File: src/rtl/mips_run_ctrl.sv
// mips_run_ctrl: session controller for the pipelined MIPS core.
// Streams a program image into core memory while the core is held in reset,
// runs the core until it retires HLT (or a cycle budget expires), then streams
// a range of architectural registers out over a valid/ready port.
//
// Ports:
//   clk1, rst                       clock, asynchronous active-high reset
//   start, load_len                 session request and number of words to load
//   dump_first, dump_last           inclusive register range to dump
//   in_valid, in_data, in_ready     program word stream (accepted in LOAD only)
//   mem_we, mem_addr, mem_wdata     core memory write port
//   core_rst, core_run              core pipeline reset and clock enable
//   halted                          core has retired HLT
//   reg_raddr, reg_rdata            combinational register debug read
//   out_valid, out_data, out_ready  register dump stream
//   busy, done, timeout_err         status: not idle, end pulse, sticky timeout
//   cycle_count                     RUN cycles of the current or last session
module mips_run_ctrl #(
  parameter int unsigned ADDR_W  = 10,
  parameter int unsigned TIMEOUT = 4096
) (
  input  logic              clk1,
  input  logic              rst,
  input  logic              start,
  input  logic [ADDR_W:0]   load_len,
  input  logic [4:0]        dump_first,
  input  logic [4:0]        dump_last,
  input  logic              in_valid,
  input  logic [31:0]       in_data,
  output logic              in_ready,
  output logic              mem_we,
  output logic [ADDR_W-1:0] mem_addr,
  output logic [31:0]       mem_wdata,
  output logic              core_rst,
  output logic              core_run,
  input  logic              halted,
  output logic [4:0]        reg_raddr,
  input  logic [31:0]       reg_rdata,
  output logic              out_valid,
  output logic [31:0]       out_data,
  input  logic              out_ready,
  output logic              busy,
  output logic              done,
  output logic              timeout_err,
  output logic [31:0]       cycle_count
);

  typedef enum logic [2:0] {StIdle, StLoad, StRun, StDump, StDone} state_e;

  // Largest loadable image: the whole memory.
  localparam logic [ADDR_W:0] MaxLen = {1'b1, {ADDR_W{1'b0}}};

  state_e            state_q, state_d;
  logic [ADDR_W:0]   len_q, len_d;
  logic [4:0]        first_q, first_d;
  logic [4:0]        last_q, last_d;
  logic [ADDR_W-1:0] ptr_q, ptr_d;
  logic [4:0]        rptr_q, rptr_d;
  logic [31:0]       cnt_q, cnt_d;
  logic              terr_q, terr_d;

  logic [31:0]       cnt_inc;
  logic              range_empty;

  assign cnt_inc     = cnt_q + 32'd1;
  assign range_empty = first_q > last_q;

  always_ff @(posedge clk1 or posedge rst) begin
    if (rst) begin
      state_q <= StIdle;
      len_q   <= '0;
      first_q <= '0;
      last_q  <= '0;
      ptr_q   <= '0;
      rptr_q  <= '0;
      cnt_q   <= '0;
      terr_q  <= 1'b0;
    end else begin
      state_q <= state_d;
      len_q   <= len_d;
      first_q <= first_d;
      last_q  <= last_d;
      ptr_q   <= ptr_d;
      rptr_q  <= rptr_d;
      cnt_q   <= cnt_d;
      terr_q  <= terr_d;
    end
  end

  always_comb begin
    state_d   = state_q;
    len_d     = len_q;
    first_d   = first_q;
    last_d    = last_q;
    ptr_d     = ptr_q;
    rptr_d    = rptr_q;
    cnt_d     = cnt_q;
    terr_d    = terr_q;

    in_ready  = 1'b0;
    mem_we    = 1'b0;
    mem_addr  = '0;
    mem_wdata = '0;
    core_rst  = 1'b1;
    core_run  = 1'b0;
    reg_raddr = '0;
    out_valid = 1'b0;
    out_data  = '0;
    done      = 1'b0;

    unique case (state_q)
      StIdle: begin
        if (start) begin
          len_d   = (load_len > MaxLen) ? MaxLen : load_len;
          first_d = dump_first;
          last_d  = dump_last;
          ptr_d   = '0;
          rptr_d  = dump_first;
          cnt_d   = '0;
          terr_d  = 1'b0;
          state_d = (load_len == '0) ? StRun : StLoad;
        end
      end

      StLoad: begin
        in_ready = 1'b1;
        if (in_valid) begin
          mem_we    = 1'b1;
          mem_addr  = ptr_q;
          mem_wdata = in_data;
          // At full-memory length this increment wraps the pointer to 0.
          ptr_d     = ptr_q + 1'b1;
          if ({1'b0, ptr_q} == len_q - 1'b1) begin
            state_d = StRun;
          end
        end
      end

      StRun: begin
        core_rst = 1'b0;
        core_run = 1'b1;
        // A halt in the same cycle as the budget expiring is not an error.
        if (halted) begin
          state_d = StDump;
        end else begin
          cnt_d = cnt_inc;
          if (cnt_inc == TIMEOUT) begin
            terr_d  = 1'b1;
            state_d = StDump;
          end
        end
      end

      StDump: begin
        // Core frozen but out of reset so the register file stays intact.
        core_rst = 1'b0;
        if (range_empty) begin
          state_d = StDone;
        end else begin
          reg_raddr = rptr_q;
          out_valid = 1'b1;
          out_data  = reg_rdata;
          if (out_ready) begin
            rptr_d = rptr_q + 1'b1;
            if (rptr_q == last_q) begin
              state_d = StDone;
            end
          end
        end
      end

      StDone: begin
        done    = 1'b1;
        state_d = StIdle;
      end

      default: state_d = StIdle;
    endcase
  end

  assign busy        = (state_q != StIdle);
  assign timeout_err = terr_q;
  assign cycle_count = cnt_q;

endmodule
File: config.mk
export PLATFORM = ihp-sg13g2
export DESIGN_NAME = mips_run_ctrl
export DESIGN_NICKNAME = d
export VERILOG_FILES = /design/src/rtl/mips_run_ctrl.sv
export SDC_FILE = /design/constraint.sdc
export NUM_CORES = 1
export LEC_CHECK = 0
export ABC_CLOCK_PERIOD_IN_PS = 2200
export BUFFER_PORTS_ARGS = -buffer_cell sg13g2_buf_2
export CORE_MARGIN = 20
export CORE_UTILIZATION = 40
export DETAILED_ROUTE_END_ITERATION = 16
export PLACE_DENSITY = 0.67
export SYNTH_ARGS = -nofsm -noshare
export SYNTH_HDL_FRONTEND = slang
export SYNTH_SLANG_ARGS = --single-unit
File: constraint.sdc
create_clock -name clk1 -period 2.2 [get_ports clk1]
set_input_delay 0.44 -clock clk1 [delete_from_list [all_inputs] [get_ports clk1]]
set_output_delay 0.44 -clock clk1 [all_outputs]
set_load 0.02 [all_outputs]
# == Yosys cells after proc, flatten, opt, wreduce, memory -nomap -nowiden ==
# Index checks and enable logic that the tools add are counted.
# totals
regBits,72
out_inout_bits,119
# classes
eq_ne,17
n_lt_le_gt_ge,2
reduce_logical,13
n_mux,41
add_sub_neg,4
# op_table
op,count
two-way mux 32 bit,6
one-hot mux 32 bit (2 select lines),1
two-way mux 10 bit,4
adder 32 x 1 -> 32 bit (second input constant),1
equality test 32 x 13 -> 1 bit (second input constant),1
two-way mux 5 bit,5
two-way mux 3 bit,8
one-hot mux 10 bit (2 select lines),1
inequality test 2 bit (second input constant),7
one-hot mux 3 bit (4 select lines),1
equality test 10 x 11 -> 1 bit,1
> comparator 11 bit (second input constant),1
logical NOT 11 bit,1
two-way mux 1 bit,11
two-way mux 11 bit,1
subtractor 11 x 1 -> 11 bit (second input constant),1
adder 10 x 1 -> 10 bit (second input constant),1
one-hot mux 5 bit (2 select lines),1
inequality test 3 bit (second input constant),3
AND reduction 4 bit,2
equality test 3 x 2 -> 1 bit (second input constant),2
AND reduction 3 bit,2
AND reduction 6 bit,1
nonzero test 2 bit,3
other kinds (11),11

# == Depth between registers and ports, before layout ==
# Gate-level depths: netlist (run 1).
# depth
depth_word,5
ltp_mapped,10
depth_no_buf,8

# == Least setup slack after synthesis (run 1) ==
# Ideal clock, no wire load.
# synth_path
path_type,reg-to-output
startpoint,reg state_q[1]
endpoint,out out_data[16]
arrival_time_ns,1.172
path_slack_ns,0.588
path_stages_with_launch,9
path_cell_list,dfrbpq_1 nor2b_1 and2_1 buf_1 o21ai_1 a21oi_2 buf_2 buf_1 and2_1
# synth_between
elab_chain_cells,2
# synth_lines
element,line_no,source
"start, declared",53,"state_e state_q, state_d;"
"start signal, assigned",70,state_q <= StIdle;
"start signal, assigned",79,state_q <= state_d;
equality test 3 x 2 -> 1 bit,111,unique case (state_q)
two-way mux 32 bit,111,
"end, declared",40,"output logic [31:0] out_data,"
# Every way passes these cells.

# == Worst setup path in the final report (run 1) ==
# layout_path
startpoint,reg last_q[3]
endpoint,out out_data[22]
# layout_between
elab_chain_cells,3
# layout_lines
element,line_no,source
"start, declared",56,"logic [4:0] last_q, last_d;"
"start signal, assigned",82,last_q <= last_d;
> comparator 5 bit,66,assign range_empty = first_q > last_q;
two-way mux 32 bit,157,if (range_empty) begin
two-way mux 32 bit,111,
# Every way passes these cells.

==> metrics, run 1 <==
sequential cell area fraction in the yosys report=42.4%; initial antenna violation count=0; worst path arrival time=1.61 ns; Starting Density=41.3%; First-pass DRT Iterations=4; GR Overflow Total=0; final setup margin=0.154 ns; top_reg_cell synth=dfrbpq_1; share of layout cells above drive strength 1=29.0%; WP data required=1.76 ns; Filler Cell Count=1174; area delta synth->final=32.7%; worst setup path category=reg2out; # port buffers=209; die area=33900 sq um; ant diodes=0; max cap viols=0; Pleak=633 nW; Inst Count DP=795; GRT Overall Usage=8.54%; violated checks=max-fanout violations; ranking of synthesized cells by area=dfrbpq_1, and2_1, o21ai_1, nand2_1, nor2_1; # Taps=0; drt total wl=22200 um; cell area after synthesis=8320 sq um; CP max FO=8; cell taking the most area after synthesis=dfrbpq_1; Setup TNS Final=0 ns; startpoint type of the worst setup path=flop; Detail Route Antenna Nets=0; post-route insts no fill=820; final setup vio count=0; Max IR drop VDD=12200 uV; PwrDens=520 nW/um^2; number of distinct library cells after synthesis=32; Fin Clk Skew=0.00615 ns; DP Worst Slack=0.400 ns; DRC=0; clk buf depth=2; DR vias=4711; Final Power=5.74 mW; Final Hold Violating Endpoints=0; postcts setup bufs=0; number of synthesis warnings=1; Boundary Pins=210; # hold bufs at CTS=0; Syn Inst Count=577; pins over their slew limit=0; latest clock arrival within the worst-skew pair=0.29 ns; vias in the first global route=4655; status=finished, violations left; Routed WL per cell=27.0 um; Min-Delay Path Class=reg2reg; clk root buf=buf_8; Layout Nets=905; Core Rows=37; Clock transition at path regs=0.03 ns; Final GP Congestion=0.546; CTS tree=built; register bit count reported by yosys=72; Comb pwr share=30.6%; internal cell power=4.06 mW; Tcrit/Tclk final=93.0%; Clock Sinks=72; Routed Metal2 length=12600 um; min Tclk post-route=2.05 ns; Metal4 WL=481 um; Num CTS Buffers=17; Flop pwr share=42.1%; HPWL Detailed=18200 um; syn_nets=668; final design instance area without fill=11000 sq um; clock share of power=27.3%; relative slew slack=84.9%; unrepaired setup endpoints after global routing=false; switching share of total power=29.2%; largest net degree at the start of global routing=17; chip width=184 um; Setup crit end kind=output pin; total core area=20100 sq um; Switching Power=1.68 mW; max-fanout violation count=1; 1st-iter DRT viols=279; Die Ht=184 um; Tightest Pin Transition=0.378 ns; htree depth=4; first-pass GRT wire length=32800 um; Yosys top cell area share=42.4%; Vias per Instance=5.75; syn_area_per_cell=14.4 sq um; Max Clk Rate=0.489 GHz; post-cts sizing count=0; placed cell areas=10300 sq um; Metal3 wire len=9060 um
[critical path, cell delays in order, from the launching register on]
cell	delay, ns
dfrbpq_1	0.24
nand2b_1	0.10
a221oi_1	0.07
or4_1	0.23
a21oi_2	0.12
buf_1	0.17
buf_1	0.17
and2_1	0.12
buf_2	0.10
[sequential cells by signal, summed over array words and instances (netlist names)]
| name | cells |
|---|---|
| rptr_q | 5 |
| first_q | 5 |
| last_q | 5 |
| state_q | 3 |
| len_q | 11 |
| timeout_err | 1 |
| ptr_q | 10 |
| cycle_count | 32 |
[layer usage]
metal / vias to the layer above / global-route usage (%) / share of wire [%]
Metal1: 2472 / - / -
Metal2: 2117 / 22.6 / 57
Metal3: 122 / 12.7 / 41
Metal4: 0 / 0.0401 / 2.2
Metal5: - / 0 / 0
[path summary, 6_finish.rpt]
check / cells past startpoint / end / from / slack [ns]
max: 8 / out_data[22] / last_q[3] / 0.15
min: 1 / cycle_count[31] / cycle_count[31] / 0.32
max reg2reg: 7 / cycle_count[18] / cycle_count[3] / 0.44
min reg2reg: 1 / cycle_count[31] / cycle_count[31] / 0.32
max in group asynchronous: 5 / len_q[3] / rst / 1.13
min in group asynchronous: 2 / cycle_count[10] / rst / 0.51
[cells in the mapped netlist (4+ instances only)]
cell type / number
a21oi_1: 21
a22oi_1: 7
and2_1: 94
and3_1: 8
buf_1: 32
buf_2: 8
dfrbpq_1: 72
inv_1: 24
mux2_1: 12
nand2_1: 54
nand2b_1: 16
nand3_1: 18
nand4_1: 14
nor2_1: 45
nor2b_1: 5
nor3_1: 14
nor4_1: 7
nor4_2: 5
o21ai_1: 62
or2_1: 6
or4_1: 4
xnor2_1: 15
xor2_1: 15
[kinds of logic after synthesis]
logic type                synth area share, %
AOI/OAI and AO/OA                        11.3
xor gates and xnor gates                 5.23
buffers and inverters                    5.86
DFF                                      42.4
muxes                                    2.62
and+or+nand+nor                          32.6
[cell type report]
class / instances / area, sq um / area share (%)
timing repair buffer: 261 / 2290 / 20.7
multi-input combinational: 438 / 4310 / 39.0
sequential: 72 / 3530 / 31.9
clock inverter: 8 / 43.5 / 0.394
clock buffer: 17 / 749 / 6.78
inverter: 24 / 131 / 1.18
[power by group through the flow]
stage / sequential [mW] / combinational [mW] / clock [mW]
after floorplan: 2.34 / 1.26 / 0
after global placement: 2.42 / 1.72 / 0
after detailed placement: 2.43 / 1.76 / 0
after CTS: 2.41 / 1.77 / 1.59
after global routing: 2.45 / 1.93 / 1.64
final: 2.42 / 1.76 / 1.57
[placed cells by master, fill, tap and decap left out, types with 8 or more instances in the layout]
cell / n
nand3_1: 18
nor2_1: 45
and3_1: 8
nand4_1: 14
buf_1: 48
nand2b_1: 16
xnor2_1: 15
mux2_1: 12
a21oi_1: 21
buf_2: 212
o21ai_1: 62
inv_1: 32
and2_1: 94
buf_16: 16
nand2_1: 54
xor2_1: 15
dfrbpq_1: 72
nor3_1: 14
[through the flow]
step	utilization, %	hold WS [ns]
floorplan	-	0.272
global placement	50.9	0.294
finish	54.8	0.316
detailed placement	50.9	0.303
CTS	54.8	0.311
global route	54.8	0.323
Power figures use the tool's default switching activity.
==> run 2: changes to the inputs <==
--- a/config.mk
+++ b/config.mk
@@ -10,7 +10,7 @@
 export CORE_MARGIN = 20
 export CORE_UTILIZATION = 40
 export DETAILED_ROUTE_END_ITERATION = 16
-export PLACE_DENSITY = 0.67
+export PLACE_DENSITY = 0.77
 export SYNTH_ARGS = -nofsm -noshare
 export SYNTH_HDL_FRONTEND = slang
 export SYNTH_SLANG_ARGS = --single-unit
==> metrics, run 2 (synthesized netlist as in run 1, its figures left out) <==
largest net degree at the start of global routing=17 (unchanged); Max Clk Rate=0.492 GHz (was 0.489 GHz); commonest non-fill, non-tap cell in the layout=buf_2 (unchanged); Fin Clk Skew=0.00443 ns (was 0.00615 ns); clk buf depth=2 (unchanged); pins over their slew limit=0 (unchanged); area delta synth->final=32.5% (was 32.7%); Core Rows=37 (unchanged); die area=33900 sq um (unchanged); Slowest-stage cell, CP=dfrbpq_1 (unchanged); CP max FO=8 (unchanged); min Tclk post-route=2.03 ns (was 2.05 ns); post-cts sizing count=0 (unchanged); Vias per Instance=5.57 (was 5.75); Tcrit/Tclk final=92.3% (was 93.0%); max-fanout violation count=1 (unchanged); Setup crit end kind=output pin (unchanged); cell mode on critical path=buf_2 (was buf_1); relative slew slack=82.0% (was 84.9%); worst setup path category=reg2out (unchanged); Final GP Congestion=0.565 (was 0.546); # Taps=0 (unchanged); worst path arrival time=1.59 ns (was 1.61 ns); status=finished, violations left (unchanged); Detail Route Antenna Nets=0 (unchanged); final setup margin=0.169 ns (was 0.154 ns); Pleak=636 nW (was 633 nW); violated checks=max-fanout violations (unchanged); Tightest Pin Transition=0.451 ns (was 0.378 ns); Min-Delay Path Class=reg2reg (unchanged); chip width=184 um (unchanged); Layout Nets=902 (was 905); First-pass DRT Iterations=4 (unchanged); most frequent cells in the layout=buf_2, and2_1, dfrbpq_1 (unchanged); # hold bufs at CTS=0 (unchanged); latest clock arrival within the worst-skew pair=0.29 ns (about the same); DRC=0 (unchanged); total core area=20100 sq um (unchanged); final setup vio count=0 (unchanged); unrepaired setup endpoints after global routing=false (unchanged); DP Worst Slack=0.313 ns (was 0.400 ns); Clock transition at path regs=0.03 ns (about the same); share of layout cells above drive strength 1=29.3% (was 29.0%); max reg flops=32 (unchanged); HPWL Detailed=17500 um (was 18200 um); WP data required=1.76 ns (about the same); PwrDens=519 nW/um^2 (was 520 nW/um^2); # port buffers=209 (unchanged); Starting Density=41.3% (unchanged); 1st-iter DRT viols=220 (was 279); first-pass GRT wire length=31500 um (was 32800 um); Die Ht=184 um (unchanged); max cap viols=0 (unchanged); Max IR drop VDD=8560 uV (was 12200 uV); initial antenna violation count=0 (unchanged); ant diodes=0 (unchanged); Final Hold Violating Endpoints=0 (unchanged); Slowest Stage Delay on Critical Path=0.25 ns (was 0.24 ns); Setup TNS Final=0 ns (unchanged); DR vias=4548 (was 4711); GR Overflow Total=0 (unchanged); Num CTS Buffers=17 (unchanged); drt total wl=21500 um (was 22200 um); vias in the first global route=4513 (was 4655); Filler Cell Count=1173 (was 1174); postcts setup bufs=0 (unchanged); htree depth=4 (unchanged); GRT Overall Usage=8.22% (was 8.54%); clk root buf=buf_8 (unchanged); startpoint type of the worst setup path=flop (unchanged); CP Cell Sequence=nand2b_1 -> a221oi_1 -> or4_1 -> a21oi_2 -> buf_2 -> buf_1 -> and2_1 -> buf_2 (was nand2b_1 -> a221oi_1 -> or4_1 -> a21oi_2 -> buf_1 -> buf_1 -> and2_1 -> buf_2); Clock Sinks=72 (unchanged); Boundary Pins=210 (unchanged); Routed WL per cell=26.3 um (was 27.0 um); CTS tree=built (unchanged)
-- run 2: power breakdown --
part	internal, mW	total [mW]	switching [mW]
combinational	0.772	1.74	0.972
clock	1.10	1.55	0.453
sequential	2.19	2.42	0.231
total	4.06	5.72	1.66
-- run 2: final timing paths --
check / slack, ns / cells past startpoint / startpoint / to
setup / recovery: 0.17 / 8 / last_q[3] / out_data[25]
hold / removal: 0.30 / 2 / len_q[9] / len_q[9]
setup reg to reg: 0.46 / 7 / cycle_count[0] / cycle_count[31]
hold reg to reg: 0.30 / 2 / len_q[9] / len_q[9]
max in group asynchronous: 1.21 / 4 / rst / len_q[5]
min in group asynchronous: 0.53 / 2 / rst / cycle_count[24]
-- run 2: per-layer routing --
layer	wire length, um	global-route usage (%)	part of all wire, %
Metal5	0	0	0
Metal4	273	0	1.3
Metal3	9380	12.8	44
Metal2	11800	21.0	55
-- run 2: cell type report --
class,instances,area (sq um),area share [%]
multi-input combinational,438,4310,39.1
timing repair buffer,258,2270,20.6
clock buffer,17,749,6.80
sequential,72,3530,32.0
clock inverter,8,43.5,0.395
inverter,24,131,1.18
-- run 2: worst max-delay path, delay by kind of cell, from the launching register on --
kind / cells / cell delay, ns
flops: 1 / 0.25
buf+inv: 3 / 0.40
compound gates: 2 / 0.21
simple gates: 3 / 0.45
-- run 2: per-stage QoR --
step | hold slack [ns] | instance area, sq um | utilization (%) | instances | power [mW]
final | 0.297 | 11000 | 54.7 | 817 | 5.72
after floorplan | 0.272 | 8320 | - | 577 | 3.60
after CTS | 0.302 | 11000 | 54.7 | 817 | 5.75
after global placement | 0.289 | 10200 | 50.8 | 792 | 4.15
after detailed placement | 0.294 | 10200 | 50.8 | 792 | 4.18
after global routing | 0.310 | 11000 | 54.7 | 817 | 5.99
==> run 3: changes to the inputs <==
--- a/config.mk
+++ b/config.mk
@@ -10,7 +10,9 @@
 export CORE_MARGIN = 20
 export CORE_UTILIZATION = 40
 export DETAILED_ROUTE_END_ITERATION = 16
+export GPL_TIMING_DRIVEN = 0
 export PLACE_DENSITY = 0.77
+export SETUP_SLACK_MARGIN = 0.02
 export SYNTH_ARGS = -nofsm -noshare
 export SYNTH_HDL_FRONTEND = slang
 export SYNTH_SLANG_ARGS = --single-unit
==> metrics, run 3 (synthesized netlist as in run 1, its figures left out) <==
Tcrit/Tclk final=94.1% (was 92.3%); Slowest Stage Delay on Critical Path=0.17 ns (was 0.25 ns); first-pass GRT wire length=33300 um (was 31500 um); vias in the first global route=4713 (was 4513); # port buffers=208 (was 209); largest net degree at the start of global routing=17 (unchanged); max-fanout violation count=1 (unchanged); Core Rows=37 (unchanged); CTS tree=built (unchanged); # hold bufs at CTS=0 (unchanged); Fin Clk Skew=0.00868 ns (was 0.00443 ns); Max Used Layer=Metal4 (unchanged); CP max FO=8 (unchanged); Routed Metal2 length=12300 um (was 11800 um); ant diodes=0 (unchanged); Critical R2R Launch=state_q[0] (was cycle_count[0]); area delta synth->final=36.5% (was 32.5%); GR Overflow Total=0 (unchanged); Filler Cell Count=1175 (was 1173); Final Hold Violating Endpoints=0 (unchanged); Setup TNS Final=0 ns (unchanged); clk root buf=buf_8 (unchanged); Worst R2R End=cycle_count[31] (unchanged); drt total wl=22500 um (was 21500 um); share of layout cells above drive strength 1=29.8% (was 29.3%); htree depth=4 (unchanged); worst path arrival time=1.63 ns (was 1.59 ns); Layout Nets=936 (was 902); latest clock arrival within the worst-skew pair=0.30 ns (was 0.29 ns); relative slew slack=87.6% (was 82.0%); Tightest Pin Transition=0.312 ns (was 0.451 ns); Num CTS Buffers=17 (unchanged); chip width=184 um (unchanged); initial antenna violation count=0 (unchanged); status=finished, violations left (unchanged); Pleak=618 nW (was 636 nW); total core area=20100 sq um (unchanged); Setup crit end kind=output pin (unchanged); Detail Route Antenna Nets=0 (unchanged); Final GP Congestion=0.557 (was 0.565); DR vias=4698 (was 4548); Max Clk Rate=0.483 GHz (was 0.492 GHz); CP Cell Sequence=buf_4 -> buf_4 -> and2_1 -> buf_1 -> buf_4 -> o21ai_1 -> a21oi_2 -> buf_2 -> buf_4 -> buf_2 -> buf_8 -> and2_1 -> buf_2 (was nand2b_1 -> a221oi_1 -> or4_1 -> a21oi_2 -> buf_2 -> buf_1 -> and2_1 -> buf_2); Routed WL per cell=26.4 um (was 26.3 um); min Tclk post-route=2.07 ns (was 2.03 ns); most frequent cells in the layout=buf_2, and2_1, dfrbpq_1 (unchanged); DRC=0 (unchanged); Vias per Instance=5.52 (was 5.57); worst hold slack=0.308 ns (was 0.297 ns); Min-Delay Path Class=reg2reg (unchanged); cell mode on critical path=buf_4 (was buf_2); Clock transition at path regs=0.03 ns (about the same); max reg flops=32 (unchanged); final setup vio count=0 (unchanged); clk buf depth=2 (unchanged); final core utilization=56.4% (was 54.7%); unrepaired setup endpoints after global routing=false (unchanged); PwrDens=516 nW/um^2 (was 519 nW/um^2); max cap viols=0 (unchanged); last element of the critical path=out_data[25] (unchanged); startpoint type of the worst setup path=flop (unchanged); GRT Overall Usage=8.67% (was 8.22%); die area=33900 sq um (unchanged); pins over their slew limit=0 (unchanged); Max IR drop VDD=8750 uV (was 8560 uV); Metal4 WL=436 um (was 273 um); r2r setup slk=0.26 ns (was 0.46 ns); Die Ht=184 um (unchanged); Slowest-stage cell, CP=dfrbpq_1 (unchanged); 1st-iter DRT viols=253 (was 220); worst reg2reg path depth=13 (was 7); HPWL Detailed=18300 um (was 17500 um); violated checks=max-fanout violations (unchanged); Boundary Pins=210 (unchanged); # Taps=0 (unchanged); Starting Density=41.3% (unchanged); Clock Sinks=72 (unchanged); WP data required=1.76 ns (about the same); commonest non-fill, non-tap cell in the layout=buf_2 (unchanged); First-pass DRT Iterations=4 (unchanged); Metal3 wire len=9750 um (was 9380 um); worst setup path category=reg2out (unchanged); Crit. Startpoint=state_q[0] (was last_q[3])
-- run 3: cell types whose count changed in the layout (fill, tap and decap cells not counted), sizes merged --
cell	before	now
buf	275	309
-- run 3: worst min path at each step --
| stage | startpoint | end | cells after the start |
|---|---|---|---|
| 6_report | len_q[9] | len_q[9] | 2 |
| 5_1_grt | load_len[0] | len_q[0] | 3 |
| 2_1_floorplan | len_q[9] | len_q[9] | 2 |
| 3_3_place_gp | len_q[9] | len_q[9] | 2 |
| 4_1_cts | len_q[9] | len_q[9] | 2 |
| 3_5_place_dp | len_q[9] | len_q[9] | 2 |
-- run 3: critical path, delay by kind of cell, from the launching register on --
kind                   cells  cell delay, ns
flip-flops                 1            0.17
buffers and inverters      9            0.84
AND/OR/NAND/NOR            2            0.16
AO/OA/AOI/OAI              2            0.15
-- run 3: metal layers --
| layer | global-route usage [%] | vias to the layer above |
|---|---|---|
| Metal1 | - | 2534 |
| Metal3 | 13.5 | 69 |
| Metal2 | 22.2 | 2095 |
| Metal5 | 0 | - |
| Metal4 | 0 | 0 |
-- run 3: timing repair --
action,in CTS,in global routing
endpoints found under the setup margin,39,58
setup buffers,1,2
gates cloned,0,0
resized for setup,6,9
-- run 3: power by group --
group	switching, mW	internal [mW]	total (mW)
Combinational	1.07	0.868	1.94
Clock	0.461	1.10	1.56
Sequential	0.177	2.19	2.37
-- run 3: per-stage QoR --
stage	cell area, sq um	power, mW	cells	setup WS (ns)
4_1_cts	11300	5.87	849	0.0247
3_5_place_dp	10500	4.26	823	0.0220
6_report	11400	5.86	851	0.131
5_1_grt	11400	6.15	851	0.0136
2_1_floorplan	8320	3.60	577	0.298
3_3_place_gp	10200	4.16	785	-0.294
-- run 3: area by class of cell --
| type | count | area (sq um) | share of cell area (%) |
|---|---|---|---|
| buffer | 43 | 359 | 3.16 |
| clock inverter | 8 | 43.5 | 0.383 |
| clock buffer | 17 | 749 | 6.60 |
| timing repair buffer | 249 | 2240 | 19.7 |
| inverter | 24 | 131 | 1.15 |
| sequential | 72 | 3530 | 31.1 |
| multi-input combinational | 438 | 4310 | 38.0 |
